==> src/rtl/video_timing_ctrl_pkg.sv <==
// Shared widths, reset timing defaults and timing-set types for the raster
// timing controller.
package video_timing_pkg;

  localparam int VT_W         = 11;
  localparam int VT_MIN_TOTAL = 15;

  localparam logic [VT_W-1:0] VT_RST_HT  = 11'd799;
  localparam logic [VT_W-1:0] VT_RST_HSE = 11'd95;
  localparam logic [VT_W-1:0] VT_RST_HDS = 11'd143;
  localparam logic [VT_W-1:0] VT_RST_HDE = 11'd783;
  localparam logic [VT_W-1:0] VT_RST_VT  = 11'd524;
  localparam logic [VT_W-1:0] VT_RST_VSE = 11'd1;
  localparam logic [VT_W-1:0] VT_RST_VDS = 11'd34;
  localparam logic [VT_W-1:0] VT_RST_VDE = 11'd514;

  typedef struct packed {
    logic [VT_W-1:0] total;
    logic [VT_W-1:0] sync_end;
    logic [VT_W-1:0] disp_start;
    logic [VT_W-1:0] disp_end;
  } vt_axis_t;

  typedef struct packed {
    vt_axis_t h;
    vt_axis_t v;
  } vt_timing_t;

  typedef enum logic {
    CFG_IDLE = 1'b0,
    CFG_PEND = 1'b1
  } vt_cfg_state_t;

endpackage

==> src/rtl/video_timing_ctrl_if.sv <==
// Configuration strobe and raster outputs of the timing controller; the
// slave side is the controller, the master side is the host/consumer.
interface video_timing_ctrl_if
  import video_timing_pkg::*;
#(
  parameter int W = VT_W
);

  logic [W-1:0] cfg_h_total;
  logic [W-1:0] cfg_h_sync_end;
  logic [W-1:0] cfg_h_disp_start;
  logic [W-1:0] cfg_h_disp_end;
  logic [W-1:0] cfg_v_total;
  logic [W-1:0] cfg_v_sync_end;
  logic [W-1:0] cfg_v_disp_start;
  logic [W-1:0] cfg_v_disp_end;
  logic         cfg_valid;
  logic         cfg_pending;
  logic         cfg_err;
  logic [W-1:0] px;
  logic [W-1:0] py;
  logic [W-1:0] xstart;
  logic [W-1:0] xend;
  logic [W-1:0] ystart;
  logic [W-1:0] yend;
  logic         frame_start;
  logic         hsync;
  logic         vsync;
  logic         de;

  modport master (
    output cfg_h_total, cfg_h_sync_end, cfg_h_disp_start, cfg_h_disp_end,
    output cfg_v_total, cfg_v_sync_end, cfg_v_disp_start, cfg_v_disp_end,
    output cfg_valid,
    input  cfg_pending, cfg_err, px, py, xstart, xend, ystart, yend,
    input  frame_start, hsync, vsync, de
  );

  modport slave (
    input  cfg_h_total, cfg_h_sync_end, cfg_h_disp_start, cfg_h_disp_end,
    input  cfg_v_total, cfg_v_sync_end, cfg_v_disp_start, cfg_v_disp_end,
    input  cfg_valid,
    output cfg_pending, cfg_err, px, py, xstart, xend, ystart, yend,
    output frame_start, hsync, vsync, de
  );

endinterface

==> src/rtl/video_timing_ctrl_vt_delay.sv <==
// Fixed-depth delay line for {hsync, vsync, de}, cleared by reset.
module vt_delay
  import video_timing_pkg::*;
#(
  parameter int DEPTH = 3
) (
  input  logic       pclk,
  input  logic       rst_n,
  input  logic [2:0] din_i,
  output logic [2:0] dout_o
);

  logic [2:0] sr_q [DEPTH];

  always_ff @(posedge pclk or negedge rst_n) begin
    if (!rst_n) begin
      for (int i = 0; i < DEPTH; i++) sr_q[i] <= '0;
    end else begin
      sr_q[0] <= din_i;
      for (int i = 1; i < DEPTH; i++) sr_q[i] <= sr_q[i-1];
    end
  end

  assign dout_o = sr_q[DEPTH-1];

endmodule

==> src/rtl/video_timing_ctrl.sv <==
// Raster timing controller: beam counters, double-buffered timing set and
// sync/de outputs delayed to line up with the pattern generator's RGB.
module video_timing_ctrl
  import video_timing_pkg::*;
#(
  parameter int           W        = VT_W,
  parameter int           PIPE_DLY = 3,
  parameter logic [W-1:0] RST_HT   = VT_RST_HT,
  parameter logic [W-1:0] RST_HSE  = VT_RST_HSE,
  parameter logic [W-1:0] RST_HDS  = VT_RST_HDS,
  parameter logic [W-1:0] RST_HDE  = VT_RST_HDE,
  parameter logic [W-1:0] RST_VT   = VT_RST_VT,
  parameter logic [W-1:0] RST_VSE  = VT_RST_VSE,
  parameter logic [W-1:0] RST_VDS  = VT_RST_VDS,
  parameter logic [W-1:0] RST_VDE  = VT_RST_VDE
) (
  input logic                pclk,
  input logic                rst_n,
  video_timing_ctrl_if.slave bus
);

  localparam vt_timing_t RST_SET = '{
    h: '{total: RST_HT, sync_end: RST_HSE, disp_start: RST_HDS, disp_end: RST_HDE},
    v: '{total: RST_VT, sync_end: RST_VSE, disp_start: RST_VDS, disp_end: RST_VDE}
  };

  vt_timing_t    act_q, pend_q, cfg_in;
  vt_cfg_state_t state_q;
  logic [W-1:0]  px_q, px_d, py_q, py_d;
  logic          run_q, fs_q, fs_d, err_q;
  logic          h_wrap, fb, cfg_ok, cfg_take;
  logic          hs_raw, vs_raw, de_raw;
  logic [2:0]    sync_dly;

  function automatic logic axis_ok(input vt_axis_t a);
    return (a.total >= VT_W'(VT_MIN_TOTAL)) && (a.sync_end <= a.disp_start) &&
           (a.disp_start < a.disp_end) && (a.disp_end <= a.total);
  endfunction

  always_comb begin
    cfg_in.h.total      = bus.cfg_h_total;
    cfg_in.h.sync_end   = bus.cfg_h_sync_end;
    cfg_in.h.disp_start = bus.cfg_h_disp_start;
    cfg_in.h.disp_end   = bus.cfg_h_disp_end;
    cfg_in.v.total      = bus.cfg_v_total;
    cfg_in.v.sync_end   = bus.cfg_v_sync_end;
    cfg_in.v.disp_start = bus.cfg_v_disp_start;
    cfg_in.v.disp_end   = bus.cfg_v_disp_end;
    cfg_ok   = axis_ok(cfg_in.h) && axis_ok(cfg_in.v);
    cfg_take = bus.cfg_valid && cfg_ok;
  end

  // Beam counters hold for one cycle after reset so the first post-reset
  // cycle presents px=py=0 together with frame_start.
  always_comb begin
    h_wrap = (px_q == act_q.h.total);
    fb     = run_q && h_wrap && (py_q == act_q.v.total);
    px_d   = px_q;
    py_d   = py_q;
    if (run_q) begin
      if (h_wrap) begin
        px_d = '0;
        py_d = (py_q == act_q.v.total) ? '0 : py_q + 1'b1;
      end else begin
        px_d = px_q + 1'b1;
      end
    end
    fs_d = (px_d == '0) && (py_d == '0);
  end

  always_ff @(posedge pclk or negedge rst_n) begin
    if (!rst_n) begin
      px_q  <= '0;
      py_q  <= '0;
      run_q <= 1'b0;
      fs_q  <= 1'b0;
    end else begin
      px_q  <= px_d;
      py_q  <= py_d;
      run_q <= 1'b1;
      fs_q  <= fs_d;
    end
  end

  // A strobe landing on the frame boundary bypasses the pending set.
  always_ff @(posedge pclk or negedge rst_n) begin
    if (!rst_n) begin
      state_q <= CFG_IDLE;
      act_q   <= RST_SET;
      pend_q  <= RST_SET;
      err_q   <= 1'b0;
    end else begin
      err_q <= bus.cfg_valid && !cfg_ok;
      if (cfg_take && fb) begin
        act_q   <= cfg_in;
        state_q <= CFG_IDLE;
      end else if (cfg_take) begin
        pend_q  <= cfg_in;
        state_q <= CFG_PEND;
      end else if (fb && (state_q == CFG_PEND)) begin
        act_q   <= pend_q;
        state_q <= CFG_IDLE;
      end
    end
  end

  always_comb begin
    hs_raw = (px_q < act_q.h.sync_end);
    vs_raw = (py_q < act_q.v.sync_end);
    de_raw = (px_q > act_q.h.disp_start) && (px_q <= act_q.h.disp_end) &&
             (py_q > act_q.v.disp_start) && (py_q <= act_q.v.disp_end);
  end

  vt_delay #(.DEPTH(PIPE_DLY)) u_sync_dly (
    .pclk  (pclk),
    .rst_n (rst_n),
    .din_i ({hs_raw, vs_raw, de_raw}),
    .dout_o(sync_dly)
  );

  assign bus.px          = px_q;
  assign bus.py          = py_q;
  assign bus.frame_start = fs_q;
  assign bus.cfg_pending = (state_q == CFG_PEND);
  assign bus.cfg_err     = err_q;
  assign bus.xstart      = act_q.h.disp_start;
  assign bus.xend        = act_q.h.disp_end;
  assign bus.ystart      = act_q.v.disp_start;
  assign bus.yend        = act_q.v.disp_end;
  assign bus.hsync       = sync_dly[2];
  assign bus.vsync       = sync_dly[1];
  assign bus.de          = sync_dly[0];

endmodule

==> src/flat_wrapper.sv <==
// flat-port wrapper written by rule: the top's interface ports become plain ports
module video_timing_ctrl_flat import video_timing_pkg::*;
#(
  parameter int           W        = VT_W,
  parameter int           PIPE_DLY = 3,
  parameter logic [W-1:0] RST_HT   = VT_RST_HT,
  parameter logic [W-1:0] RST_HSE  = VT_RST_HSE,
  parameter logic [W-1:0] RST_HDS  = VT_RST_HDS,
  parameter logic [W-1:0] RST_HDE  = VT_RST_HDE,
  parameter logic [W-1:0] RST_VT   = VT_RST_VT,
  parameter logic [W-1:0] RST_VSE  = VT_RST_VSE,
  parameter logic [W-1:0] RST_VDS  = VT_RST_VDS,
  parameter logic [W-1:0] RST_VDE  = VT_RST_VDE
)
  (pclk, rst_n, bus_cfg_h_total, bus_cfg_h_sync_end, bus_cfg_h_disp_start, bus_cfg_h_disp_end, bus_cfg_v_total, bus_cfg_v_sync_end, bus_cfg_v_disp_start, bus_cfg_v_disp_end, bus_cfg_valid, bus_cfg_pending, bus_cfg_err, bus_px, bus_py, bus_xstart, bus_xend, bus_ystart, bus_yend, bus_frame_start, bus_hsync, bus_vsync, bus_de);
  video_timing_ctrl_if #(.W(W)) bus_i ();
  input logic pclk;
  input logic rst_n;
  input wire logic [$bits(bus_i.cfg_h_total)-1:0] bus_cfg_h_total;
  input wire logic [$bits(bus_i.cfg_h_sync_end)-1:0] bus_cfg_h_sync_end;
  input wire logic [$bits(bus_i.cfg_h_disp_start)-1:0] bus_cfg_h_disp_start;
  input wire logic [$bits(bus_i.cfg_h_disp_end)-1:0] bus_cfg_h_disp_end;
  input wire logic [$bits(bus_i.cfg_v_total)-1:0] bus_cfg_v_total;
  input wire logic [$bits(bus_i.cfg_v_sync_end)-1:0] bus_cfg_v_sync_end;
  input wire logic [$bits(bus_i.cfg_v_disp_start)-1:0] bus_cfg_v_disp_start;
  input wire logic [$bits(bus_i.cfg_v_disp_end)-1:0] bus_cfg_v_disp_end;
  input wire logic [$bits(bus_i.cfg_valid)-1:0] bus_cfg_valid;
  output wire logic [$bits(bus_i.cfg_pending)-1:0] bus_cfg_pending;
  output wire logic [$bits(bus_i.cfg_err)-1:0] bus_cfg_err;
  output wire logic [$bits(bus_i.px)-1:0] bus_px;
  output wire logic [$bits(bus_i.py)-1:0] bus_py;
  output wire logic [$bits(bus_i.xstart)-1:0] bus_xstart;
  output wire logic [$bits(bus_i.xend)-1:0] bus_xend;
  output wire logic [$bits(bus_i.ystart)-1:0] bus_ystart;
  output wire logic [$bits(bus_i.yend)-1:0] bus_yend;
  output wire logic [$bits(bus_i.frame_start)-1:0] bus_frame_start;
  output wire logic [$bits(bus_i.hsync)-1:0] bus_hsync;
  output wire logic [$bits(bus_i.vsync)-1:0] bus_vsync;
  output wire logic [$bits(bus_i.de)-1:0] bus_de;
  assign bus_i.cfg_h_total = bus_cfg_h_total;
  assign bus_i.cfg_h_sync_end = bus_cfg_h_sync_end;
  assign bus_i.cfg_h_disp_start = bus_cfg_h_disp_start;
  assign bus_i.cfg_h_disp_end = bus_cfg_h_disp_end;
  assign bus_i.cfg_v_total = bus_cfg_v_total;
  assign bus_i.cfg_v_sync_end = bus_cfg_v_sync_end;
  assign bus_i.cfg_v_disp_start = bus_cfg_v_disp_start;
  assign bus_i.cfg_v_disp_end = bus_cfg_v_disp_end;
  assign bus_i.cfg_valid = bus_cfg_valid;
  assign bus_cfg_pending = bus_i.cfg_pending;
  assign bus_cfg_err = bus_i.cfg_err;
  assign bus_px = bus_i.px;
  assign bus_py = bus_i.py;
  assign bus_xstart = bus_i.xstart;
  assign bus_xend = bus_i.xend;
  assign bus_ystart = bus_i.ystart;
  assign bus_yend = bus_i.yend;
  assign bus_frame_start = bus_i.frame_start;
  assign bus_hsync = bus_i.hsync;
  assign bus_vsync = bus_i.vsync;
  assign bus_de = bus_i.de;
  video_timing_ctrl #(.W(W), .PIPE_DLY(PIPE_DLY), .RST_HT(RST_HT), .RST_HSE(RST_HSE), .RST_HDS(RST_HDS), .RST_HDE(RST_HDE), .RST_VT(RST_VT), .RST_VSE(RST_VSE), .RST_VDS(RST_VDS), .RST_VDE(RST_VDE)) u_core (.pclk(pclk), .rst_n(rst_n), .bus(bus_i));
endmodule
==> config.mk <==
export PLATFORM = asap7
export DESIGN_NAME = video_timing_ctrl_flat
export DESIGN_NICKNAME = d
export VERILOG_FILES = /design/src/rtl/video_timing_ctrl_pkg.sv /design/src/rtl/video_timing_ctrl_if.sv /design/src/rtl/video_timing_ctrl_vt_delay.sv /design/src/rtl/video_timing_ctrl.sv /design/src/flat_wrapper.sv
export SDC_FILE = /design/constraint.sdc
export NUM_CORES = 1
export LEC_CHECK = 0
export ABC_AREA = 1
export BUFFER_PORTS_ARGS = -buffer_cell BUFx3_ASAP7_75t_R
export CORE_MARGIN = 1
export CORE_UTILIZATION = 30
export CORNER = TC
export CTS_CLUSTER_DIAMETER = 10
export DETAILED_ROUTE_END_ITERATION = 8
export PLACE_DENSITY = 0.59
export SLEW_MARGIN = 20
export SYNTH_ARGS = -nofsm -noshare
export SYNTH_HDL_FRONTEND = slang
export SYNTH_HIERARCHICAL = 1
export SYNTH_MINIMUM_KEEP_SIZE = 0
export SYNTH_SLANG_ARGS = --single-unit
==> constraint.sdc <==
# times in ps, capacitances in fF
create_clock -name pclk -period 540 [get_ports pclk]
set_input_delay 54 -clock pclk [delete_from_list [all_inputs] [get_ports pclk]]
set_output_delay 54 -clock pclk [all_outputs]
set_load 2 [all_outputs]
# [Yosys cells after proc, flatten, opt, wreduce, memory -nomap -nowiden]
# Index checks and enable logic that the tools add are counted.
[op_classes] n_mux=11 addsub=2 n_reduce_logical=24 eq_ne=3 n_lt_le_gt_ge=14 bitwise_logic=1
[op_table] operator="88-bit two-way mux" count=3
[op_table] operator="11-bit less-or-equal comparator" count=6
[op_table] operator="11-bit two-way mux" count=5
[op_table] operator="11-bit less-than comparator" count=4
[op_table] operator="11-bit by 1-bit adder with 11-bit output, second input constant" count=2
[op_table] operator="11-bit == test" count=2
[op_table] operator="11-bit by 4-bit >= comparator with 1-bit output, second input constant" count=2
[op_table] operator="11-bit greater-than comparator" count=2
[op_table] operator="11-bit logical NOT" count=2
[op_table] operator="1-bit logical AND" count=17
[op_table] operator="2-bit AND reduction" count=2
[op_table] operator="1-bit two-way mux" count=3
[op_table] operator="3-bit nonzero test" count=1
[op_table] operator="2-bit != test, second input constant" count=1
[op_table] operator="2-bit nonzero test" count=1
[op_table] operator="1-bit logical NOT" count=1
[op_table] operator="1-bit NOT" count=1
[totals] regBits=211 inputBits=91

# [Logic depth before layout (Yosys ltp)]
# Gate-level depths: netlist of run 1.
[depth] depth_word=9 mapped_depth=16 ltp_nobuf=13

# [Cells and area by module]
# Netlist of run 1, hierarchy kept.
[modules_own_cells] mod="video_timing_ctrl" area_per_inst_um2=228.439 cells_each=1802 instances=1 seq_area_each_um2=76.574
[modules_own_cells] mod="vt_delay" area_per_inst_um2=4.330 cells_each=22 instances=1 seq_area_each_um2=3.412

# [Worst setup path before layout of run 1]
# OpenSTA, ideal clock, no wires.
[synth_timing] path_type="input port to flip-flop" from="in bus_cfg_h_disp_end[5]" to="reg u_core/pend_q[15] (netlist name)" setup_ps=28.6 path_stages=15 path_slack_ps=137.4 arrival_ps=374.0 required_ps=511.4 cell_sequence="BUFx2 -> XNOR2x2 -> NAND2x1 -> NOR2x1 -> NAND2x1 -> NOR2x1 -> AOI21x1 -> NOR2x1 -> NAND2x2 -> NOR3x2 -> NAND2x2 -> BUFx2 -> BUFx3 -> NAND2x1 -> OAI21x1"
[synth_between] elab_chain_cells=8 elab_cells_between_ends=9
[synth_lines] element="start, declared" line_no="flat_wrapper.sv:22" rtl="input wire logic [$bits(bus_i.cfg_h_disp_end)-1:0] bus_cfg_h_disp_end;"
[synth_lines] element="11-bit less-than comparator" line_no="video_timing_ctrl.sv:37" rtl="(a.disp_start < a.disp_end) && (a.disp_end <= a.total);"
[synth_lines] element="1-bit logical AND" line_no="video_timing_ctrl.sv:36" rtl="return (a.total >= VT_W'(VT_MIN_TOTAL)) && (a.sync_end <= a.disp_start) &&"
[synth_lines] element="1-bit logical AND (*)" line_no="video_timing_ctrl.sv:37"
[synth_lines] element="1-bit logical AND (*)" line_no="video_timing_ctrl.sv:49" rtl="cfg_ok = axis_ok(cfg_in.h) && axis_ok(cfg_in.v);"
[synth_lines] element="1-bit logical AND (*)" line_no="video_timing_ctrl.sv:50" rtl="cfg_take = bus.cfg_valid && cfg_ok;"
[synth_lines] element="1-bit logical AND" line_no="video_timing_ctrl.sv:94" rtl="if (cfg_take && fb) begin"
[synth_lines] element="1-bit NOT (no line)"
[synth_lines] element="2-bit AND reduction (no line) (*)"
[synth_lines] element="end signal, assigned" line_no="video_timing_ctrl.sv:98" rtl="pend_q <= cfg_in;"
[synth_lines] element="end, declared" line_no="video_timing_ctrl.sv:27" rtl="vt_timing_t act_q, pend_q, cfg_in;"
# Mark *: on every way between the ends. The rest lies on a longest branch, timed or not.
# A chain may end at the register's enable or synchronous reset.

# [Final worst setup path of run 1]
[layout_timing] from="reg u_core.py_q[9] (netlist: u_core/bus.py[9])" to="reg u_core.act_q, in the netlist u_core/bus.xend[3]"
[layout_between] elab_chain_cells=5 elab_cells_between_ends=8
[layout_lines] element="start, declared" line_no="video_timing_ctrl.sv:29" rtl="logic [W-1:0] px_q, px_d, py_q, py_d;"
[layout_lines] element="start signal, assigned" line_no="video_timing_ctrl.sv:79" rtl="py_q <= py_d;"
[layout_lines] element="11-bit == test (*)" line_no="video_timing_ctrl.sv:57" rtl="fb = run_q && h_wrap && (py_q == act_q.v.total);"
[layout_lines] element="1-bit logical AND (*)" line_no="video_timing_ctrl.sv:57"
[layout_lines] element="1-bit logical AND, on equally long branches" line_no="video_timing_ctrl.sv:94, video_timing_ctrl.sv:100"
[layout_lines] element="2-bit != test (no line) / 2-bit nonzero test (equally long branches)"
[layout_lines] element="2-bit AND reduction (no line)"
[layout_lines] element="end signal, assigned" line_no="video_timing_ctrl.sv:95" rtl="act_q <= cfg_in;"
[layout_lines] element="end signal, assigned" line_no="video_timing_ctrl.sv:101" rtl="act_q <= pend_q;"
[layout_lines] element="end, declared" line_no="video_timing_ctrl.sv:27"
# Marked as above.

==> flow_metrics.py, run 1 <==
metrics = {
    "critical_path": {
        "required_ps": 615,
        "rrSetupSlack_ps": 56,
        "reg2reg_from": "u_core/bus.py[9]",
        "crit_arrival_ps": 560,
        "cp-end-kind": "flip-flop",
        "crit_path_start_kind": "flip-flop",
        "crit_fanout": 54,
        "startpoint": "u_core/bus.py[9]",
        "worst_r2r_path_depth": 11,
        "crit_type": "flip-flop to flip-flop",
        "rr_endpoint": "u_core/bus.xend[3]",
    },
    "routing": {
        "first_pass_iters": 4,
        "wl_m2_um": 2630,
        "drc": 0,
        "wl_m4_um": 536,
        "wl_m3_um": 2940,
        "topRoutingLayerUsed": "M5",
        "drt-total-wl_um": 6340,
        "avgRoutedWirePerCell_um": 2.59,
        "via_count": 17100,
        "vias_per_cell": 6.97,
        "drtIter0Drc": 348,
        "drt.antenna.violating_nets": 0,
    },
    "cts": {
        "cts.hold.buffers_added": 91,
        "post-cts-setup-buffers": 0,
        "htreeDepth": 1,
        "numCtsBuffers": 16,
        "cts_tree": "done",
        "cts_root_buf": "BUFx8",
        "cts_resized": 0,
        "insertion_delay_ps": 86,
        "clkTransAtPathRegs_ps": 16,
        "cts.sinks": 211,
        "clock_path_buffers": 3,
    },
    "timing": {
        "finalHoldViolCount": 0,
        "fin_ws_ps": 55.9,
        "tightest_slew_ps": 218,
        "setup_viol": 0,
        "slew_violations": 0,
        "fmax_ghz": 2.07,
        "rsz0062_at_grt": "no",
        "period_share_pct": 89.6,
        "min_period_ps": 484,
        "skew_ps": 8.91,
        "relSlewSlack_pct": 31.8,
        "tns_ps": 0,
    },
    "synthesis": {
        "avgSynthCellArea_sq_um": 0.128,
        "yosysTopAreaCellShare_pct": 34.4,
        "ys_async_sr_fraction_pct": 100,
        "synth.distinct_cells": 38,
        "synthFlopType": "DFFASRHQNx1",
        "postSynthCellCount": 1824,
        "synth-seq-area-share_pct": 34.4,
        "synth_warnings": 34,
        "ys_ff_latch": 211,
        "yosys.area.top_type": "DFFASRHQNx1",
        "synth_area_leaders": "DFFASRHQNx1 34%, OAI21x1 14%, NOR2x1 9.5%, AOI22x1 6.5%, NAND2x1 6.5%",
        "synth_area_sq_um": 233,
    },
    "global_route": {
        "grt_pass1_wl_um": 9340,
        "grt_overflow": 0,
        "gr-usage-all-layers_pct": 8.44,
        "grt_pass1_vias": 15200,
        "grt_max_degree": 91,
    },
    "cells_and_area": {
        "drive_gt1_share_pct": 21.0,
        "finalNonFillerCells": 2450,
        "regArea_sq_um": 80.0,
        "mostFrequentLayoutCells": "310 x INVx1, 272 x OAI21x1, 253 x NOR2x1",
        "final_common_cell": "INVx1",
        "nets": 2275,
        "antenna_cells": 0,
        "syn2layout_area_growth_pct": 16.1,
        "design_area_sq_um": 270,
        "fillers": 3726,
        "multi_input_area_sq_um": 126,
    },
    "placed_design": {
        "port_buffers": 162,
        "dp_hpwl_um": 4900,
        "dp.cells": 2329,
        "place_area_sq_um": 256,
        "gp_congestion": 0.587,
        "dp_slack_ps": 76.1,
    },
    "power": {
        "p_leak_nw": 208,
        "pwr-share-comb_pct": 48.1,
        "clkPwrFrac_pct": 19.3,
        "p_sw_share_pct": 42.8,
        "internal_power_mw": 1.29,
        "seqPwrFrac_pct": 32.6,
        "p_per_area_mw_per_mm2": 8380,
        "vdd_drop_max_uv": 3110,
        "power_switching_uw": 970,
    },
    "hold_path": {
        "hold_end": "u_core/bus.cfg_err",
        "timing.hold.worst.start": "bus_cfg_valid",
        "min_path_cells": 3,
        "hold_class": "input pin to flip-flop",
    },
    "die": {
        "fp.dieW_um": 29.9,
        "coreArea_sq_um": 766,
        "initial_core_util_pct": 30.4,
        "core.rowCount": 102,
        "pin_count": 163,
        "dieArea_sq_um": 891,
        "die_y_um": 29.9,
    },
    "outcome": {
        "status": "complete, no violations",
    },
    "flow_run": {
        "cap_violations": 0,
    },
}
-- registers in the layout, indices dropped and copies added, names as in the netlist --
name	cells
u_core/pend_q	88
u_core/act_q	44
u_core/bus.px	11
u_core/bus.py	11
u_core/bus.xend	11
u_core/bus.xstart	11
u_core/bus.yend	11
u_core/bus.ystart	11
u_core/u_sync_dly/sr_q	6
u_core/u_sync_dly/dout_o	3
u_core/bus.cfg_err	1
u_core/bus.cfg_pending	1
u_core/bus.frame_start	1
u_core/run_q	1
-- per-layer routing --
metal  track usage (%)  vias up
M1                   -     6263
M7                   0        -
M6                   0        0
M3                16.1      999
M2                21.4     9636
M5                2.17        0
M4                1.65      174
-- stage by stage --
stage               power (mW)  util (%)  hold slack (ps)
finish                    2.27      35.3             7.25
global route              2.35      35.3             4.41
CTS                       2.27      35.2             1.99
detailed placement        1.83      33.4             51.6
global placement          1.82      33.4             51.6
floorplan                 1.62         -             27.3
-- cell families after synthesis --
family / Yosys count / synth area share, %
compound gates: 522 / 27.5
xor+xnor: 76 / 5.26
fa+ha+maj: 15 / 0.846
buf+inv: 483 / 11.4
flops: 211 / 34.4
other cells: 2 / 0.0376
simple gates: 515 / 20.5
-- critical path, cell delays in order (launching register included) --
cell	delay [ps]
DFFASRHQNx1	89
XNOR2x2	47
NAND3x1	17
NOR2x1	18
NAND2x2	28
INVx2	21
NAND2x1	42
BUFx3	49
NOR2x1	28
BUFx10	40
AOI22x1	40
OAI21x1	16
-- worst max-delay path by stage --
| stage | endpoint | depth (start not counted) | slack, ps |
|---|---|---|---|
| floorplan | u_core/pend_q[15] | 15 | 137 |
| global placement | u_core/pend_q[69] | 15 | 77 |
| detailed placement | u_core/bus.xstart[3] | 10 | 76 |
| CTS | u_core/bus.frame_start | 12 | 78 |
| global route | u_core/bus.xend[3] | 11 | 39 |
| finish | u_core/bus.xend[3] | 11 | 56 |
-- area by class of cell --
type / count / share of cell area, %
inverter: 321 / 5.31
clock inverter: 6 / 0.529
multi-input combinational: 1128 / 46.6
tap: 256 / 2.76
clock buffer: 22 / 2.16
timing repair buffer: 294 / 9.58
tie: 212 / 3.43
sequential: 211 / 29.6
-- Yosys cell counts, drive strengths merged (15+ instances only) --
cell type and count:
MAJ 15, NAND2 176, AOI21 85, XOR2 38
AND2 16, NAND3 19, AO22 17, NOR2 253
XNOR2 38, BUF 162, INV 321, OAI21 272
AOI22 104, AO21 15, DFFASRHQN 211
-- power by group through the flow --
stage               clock [mW]  sequential [mW]  combinational [mW]
floorplan                    0            0.718               0.898
global placement             0            0.746                1.07
detailed placement           0            0.748                1.08
CTS                      0.441            0.738                1.09
global route             0.454            0.746                1.15
finish                   0.437            0.738                1.09
Power figures use the tool's default switching activity.
==> run 2, diff against run 1 <==
RECOVER_POWER = 100   (was unset)
==> run 2 against run 1 <==
Effect of this change: sequential power barely moved; critical path depth did not move; maximum frequency fell by 3.6%; register-to-register slack got worse by 18 ps; setup slack got worse by 18 ps; cell count did not move; critical path type unchanged; critical endpoint is now u_core/bus.ystart[4]; largest cell class unchanged; highest routed layer unchanged.
==> flow_metrics.py, run 2 (synthesis gave the netlist of run 1 again) <==
metrics = {
    "critical_path": {
        "cp-end-kind": "flip-flop",
        "rrSetupSlack_ps": 38,
        "startpoint": "u_core/bus.py[9]",
        "crit_arrival_ps": 578,
        "required_ps": 616,
        "cp_slowest_cell": "DFFASRHQNx1",
        "reg2reg_from": "u_core/bus.py[9]",
        "worst_r2r_path_depth": 11,
        "crit_path_start_kind": "flip-flop",
        "crit_fanout": 34,
        "crit_end": "u_core/bus.ystart[4]",
        "crit_chain": "XNOR2x2 > NAND3x1 > NOR2x1 > NAND2x1 > INVx2 > NAND2x1 > BUFx3 > NOR2x1 > BUFx3 > AOI22x1 > OAI21x1",
        "crit_type": "flip-flop to flip-flop",
        "rr_endpoint": "u_core/bus.ystart[4]",
        "slowest_delay_ps": 90,
    },
    "timing": {
        "tightest_slew_ps": 279,
        "finalHoldViolCount": 0,
        "setup_viol": 0,
        "fin_ws_ps": 37.7,
        "min_period_ps": 502,
        "fmax_ghz": 1.99,
        "slew_violations": 0,
        "rsz0062_at_grt": "no",
        "tns_ps": 0,
        "period_share_pct": 93.0,
        "relSlewSlack_pct": 13.0,
        "skew_ps": 8.99,
    },
    "placed_design": {
        "gp_congestion": 0.587,
        "dp_slack_ps": 76.1,
        "port_buffers": 162,
        "dp_hpwl_um": 4900,
    },
    "cts": {
        "htreeDepth": 1,
        "cts_root_buf": "BUFx8",
        "cts_resized": 0,
        "cts.sinks": 211,
        "insertion_delay_ps": 86,
        "cts_tree": "done",
        "clock_path_buffers": 3,
        "numCtsBuffers": 16,
        "clkTransAtPathRegs_ps": 16,
    },
    "cells_and_area": {
        "fillers": 3750,
        "drive_gt1_share_pct": 20.9,
        "top_register": "u_core/pend_q",
        "mostFrequentLayoutCells": "310 x INVx1, 272 x OAI21x1, 253 x NOR2x1",
        "reg_top3": "u_core/pend_q (88), u_core/act_q (44)",
        "largest_reg_flops": 88,
        "nets": 2275,
        "antenna_cells": 0,
        "final_common_cell": "INVx1",
        "syn2layout_area_growth_pct": 15.3,
    },
    "routing": {
        "via_count": 17100,
        "drt.antenna.violating_nets": 0,
        "avgRoutedWirePerCell_um": 2.60,
        "drt-total-wl_um": 6360,
        "drc": 0,
        "vias_per_cell": 6.97,
        "first_pass_iters": 4,
        "drtIter0Drc": 333,
    },
    "die": {
        "fp.dieW_um": 29.9,
        "core.rowCount": 102,
        "initial_core_util_pct": 30.4,
        "die_y_um": 29.9,
        "dieArea_sq_um": 891,
        "coreArea_sq_um": 766,
        "pin_count": 163,
    },
    "power": {
        "p_per_area_mw_per_mm2": 8360,
        "p_leak_nw": 202,
        "vdd_drop_max_uv": 3100,
    },
    "flow_run": {
        "cap_violations": 0,
    },
    "global_route": {
        "grt_overflow": 0,
        "grt_pass1_vias": 15200,
        "grt_max_degree": 91,
        "grt_pass1_wl_um": 9340,
        "gr-usage-all-layers_pct": 8.44,
    },
    "hold_path": {
        "hold_class": "input pin to flip-flop",
    },
    "outcome": {
        "status": "complete, no violations",
    },
}
run 2: changes by cell type in the layout (fill, tap and decap cells not counted):
cell / change
BUFx3: -79
NAND2x1: +2
NAND2x2: -2
BUFx6f: -5
BUFx2: +85
BUFx24: -1
run 2: worst min-delay path by stage:
stage / startpoint / end / slack [ps] / cells after the start
global placement: u_core/u_sync_dly/sr_q[6] / u_core/u_sync_dly/sr_q[3] / 52 / 1
global route: bus_cfg_valid / u_core/bus.cfg_err / 4 / 3
CTS: bus_cfg_valid / u_core/bus.cfg_err / 2 / 3
finish: bus_cfg_valid / u_core/bus.cfg_err / 8 / 3
detailed placement: u_core/u_sync_dly/sr_q[8] / u_core/u_sync_dly/sr_q[5] / 52 / 1
floorplan: rst_n / u_core/act_q[22] / 27 / 0
run 2: layer usage:
metal	routed length, um	up-vias	track usage [%]
M3	2950	1006	16.1
M1	-	6263	-
M7	0	-	0
M2	2650	9633	21.4
M6	0	0	0
M4	520	168	1.65
M5	241	0	2.17
run 2: area by class of cell:
type | instances | area (sq um) | share of cell area [%]
clock buffers | 22 | 5.85 | 2.18
multi-input cells | 1128 | 126 | 46.9
inverters | 321 | 14.4 | 5.35
clock inverters | 6 | 1.43 | 0.533
repair buffers | 294 | 24.0 | 8.95
tie cells | 212 | 9.27 | 3.46
flip-flops and latches | 211 | 80.0 | 29.8
well taps | 256 | 7.46 | 2.78
run 2: through the flow:
stage	cells	total power [mW]	cell area (sq um)	hold WS [ps]	util, %
floorplan	2034	1.62	242	27.3	-
finish	2450	2.24	268	7.71	35.0
global route	2450	2.32	268	4.41	35.0
CTS	2448	2.27	270	1.99	35.2
global placement	2329	1.82	256	51.6	33.4
detailed placement	2329	1.83	256	51.6	33.4
run 2: repair_timing:
action,CTS,global route
hold buffers,91,1
setup buffers,0,0
hold endpoints to repair,179,1
run 2: power breakdown:
part / switching, mW / leakage [nW] / total (mW) / internal, mW
clock: 0.199 / 10.3 / 0.437 / 0.238
sequential: 0.114 / 33.6 / 0.738 / 0.625
combinational: 0.654 / 158 / 1.07 / 0.414
total: 0.967 / 202 / 2.24 / 1.28
run 2: critical path, delay by kind of cell (launching register included):
kind                      cells  cell delay (ps)
AOI/OAI and AO/OA             2               54
xor gates and xnor gates      1               48
buffers and inverters         3              137
DFF                           1               90
and+or+nand+nor               5              139
==> run 3, diff against run 2 <==
CAP_MARGIN = 20   (was unset)
PLACE_DENSITY = 0.46   (was 0.59)
SLEW_MARGIN = unset   (was 20)
==> run 3 against run 2 <==
Effect of this change: the flow now finishes with violations (max-slew violations); total power increased by 2.2%; first-iteration DRC count is 31% lower; utilization rose by 0.38 points; global-route usage up 0.70 points; die area stayed put; routed wire length increased by 7.4%; sequential cell count is the same; largest cell class unchanged.
==> flow_metrics.py, run 3 (synthesis gave the netlist of run 1 again) <==
metrics = {
    "critical_path": {
        "required_ps": 599,
        "crit_fanout": 82,
        "reg2reg_from": "u_core/act_q[39]",
        "rrSetupSlack_ps": 35,
        "crit_path_start_kind": "flip-flop",
        "crit_arrival_ps": 564,
        "worst_r2r_path_depth": 10,
        "cp-end-kind": "flip-flop",
        "rr_endpoint": "u_core/pend_q[84]",
        "crit_type": "flip-flop to flip-flop",
    },
    "die": {
        "pin_count": 163,
        "initial_core_util_pct": 30.4,
        "fp.dieW_um": 29.9,
        "dieArea_sq_um": 891,
        "coreArea_sq_um": 766,
        "core.rowCount": 102,
        "die_y_um": 29.9,
    },
    "outcome": {
        "status": "finished with violations",
        "violations": "max-slew violations",
    },
    "cts": {
        "cts_tree": "done",
        "htreeDepth": 1,
        "clkTransAtPathRegs_ps": 16,
        "cts_root_buf": "BUFx8",
        "clock_path_buffers": 3,
        "cts.hold.buffers_added": 107,
        "numCtsBuffers": 19,
        "insertion_delay_ps": 94,
        "cts.sinks": 211,
        "cts_resized": 0,
        "post-cts-setup-buffers": 0,
    },
    "placed_design": {
        "dp_slack_ps": 80.0,
        "port_buffers": 162,
        "gp_congestion": 0.581,
        "dp_hpwl_um": 5090,
    },
    "timing": {
        "rsz0062_at_grt": "no",
        "tightest_slew_ps": 408,
        "skew_ps": 12.6,
        "fmax_ghz": 1.98,
        "relSlewSlack_pct": -27.6,
        "min_period_ps": 505,
        "fin_ws_ps": 34.9,
        "finalHoldViolCount": 0,
        "tns_ps": 0,
        "setup_viol": 0,
        "period_share_pct": 93.5,
        "slew_violations": 75,
    },
    "cells_and_area": {
        "syn2layout_area_growth_pct": 16.5,
        "antenna_cells": 0,
        "drive_gt1_share_pct": 21.9,
        "largest_reg_flops": 88,
        "mostFrequentLayoutCells": "311 x INVx1, 272 x OAI21x1, 253 x NOR2x1",
        "top_register": "u_core/pend_q",
        "final_common_cell": "INVx1",
        "reg_top3": "u_core/pend_q (88), u_core/act_q (44)",
        "nets": 2297,
    },
    "hold_path": {
        "hold_end": "u_core/bus.xstart[4]",
        "min_path_cells": 4,
        "hold_class": "input pin to flip-flop",
        "timing.hold.worst.start": "bus_cfg_h_disp_start[4]",
    },
    "power": {
        "p_leak_nw": 206,
        "p_per_area_mw_per_mm2": 8460,
        "vdd_drop_max_uv": 2660,
    },
    "routing": {
        "vias_per_cell": 6.95,
        "drt.antenna.violating_nets": 0,
        "wl_m2_um": 3130,
        "drt-total-wl_um": 6840,
        "drtIter0Drc": 231,
        "via_count": 17200,
        "drc": 0,
        "topRoutingLayerUsed": "M5",
        "wl_m4_um": 438,
        "avgRoutedWirePerCell_um": 2.76,
        "first_pass_iters": 4,
        "wl_m3_um": 3060,
    },
    "global_route": {
        "grt_pass1_vias": 15400,
        "grt_overflow": 0,
        "grt_pass1_wl_um": 9900,
        "grt_max_degree": 83,
        "gr-usage-all-layers_pct": 9.14,
    },
    "flow_run": {
        "cap_violations": 0,
    },
}
==> run 3: cell type report <==
type	instances	area, sq um
tie cells	212	9.27
inverters	321	14.4
well taps	256	7.46
flip-flops and latches	211	80.0
clock inverters	8	1.53
multi-input cells	1128	126
repair buffers	313	25.8
clock buffers	26	6.74
fillers	3980	495
==> run 3: metal layers <==
metal / vias to the layer above / GRT usage, %
M4: 155 / 1.50
M2: 9909 / 24.4
M7: - / 0
M3: 827 / 17.0
M5: 0 / 1.94
M1: 6309 / -
M6: 0 / 0
==> run 3: power by group <==
part | switching, mW | internal, mW | total [mW]
registers | 0.115 | 0.626 | 0.740
logic | 0.656 | 0.417 | 1.07
clock network | 0.211 | 0.269 | 0.480
==> run 3: per-stage QoR <==
stage          util [%]  area [sq um]  hold slack (ps)  instances  power [mW]
2_1_floorplan         -           242             27.3       2034        1.62
3_3_place_gp       33.5           256             51.6       2332        1.82
3_5_place_dp       33.5           256             51.9       2332        1.83
4_1_cts            35.6           272           0.0418       2473        2.33
5_1_grt            35.4           271            0.157       2475        2.38
6_report           35.4           271             4.40       2475        2.29
==> run 3: critical path: stages (launching register included) <==
cell	delay (ps)
DFFASRHQNx1	74
XOR2x2	39
NOR2x1	10
AND3x1	32
NAND2x2	22
INVx1	32
NAND2x1	39
NAND2x2	48
BUFx24	42
NOR2x1	36
AOI21x1	19
==> run 3: how the worst max path moves through the flow <==
stage | startpoint | endpoint | cells after the start
2_1_floorplan | bus_cfg_h_disp_end[5] | u_core/pend_q[15] | 15
3_3_place_gp | bus_cfg_v_disp_start[10] | u_core/pend_q[68] | 14
3_5_place_dp | bus_cfg_v_disp_start[10] | u_core/bus.xstart[1] | 14
4_1_cts | u_core/act_q[38] | u_core/bus.xstart[1] | 11
5_1_grt | u_core/act_q[38] | u_core/pend_q[83] | 10
6_report | u_core/act_q[39] | u_core/pend_q[84] | 10
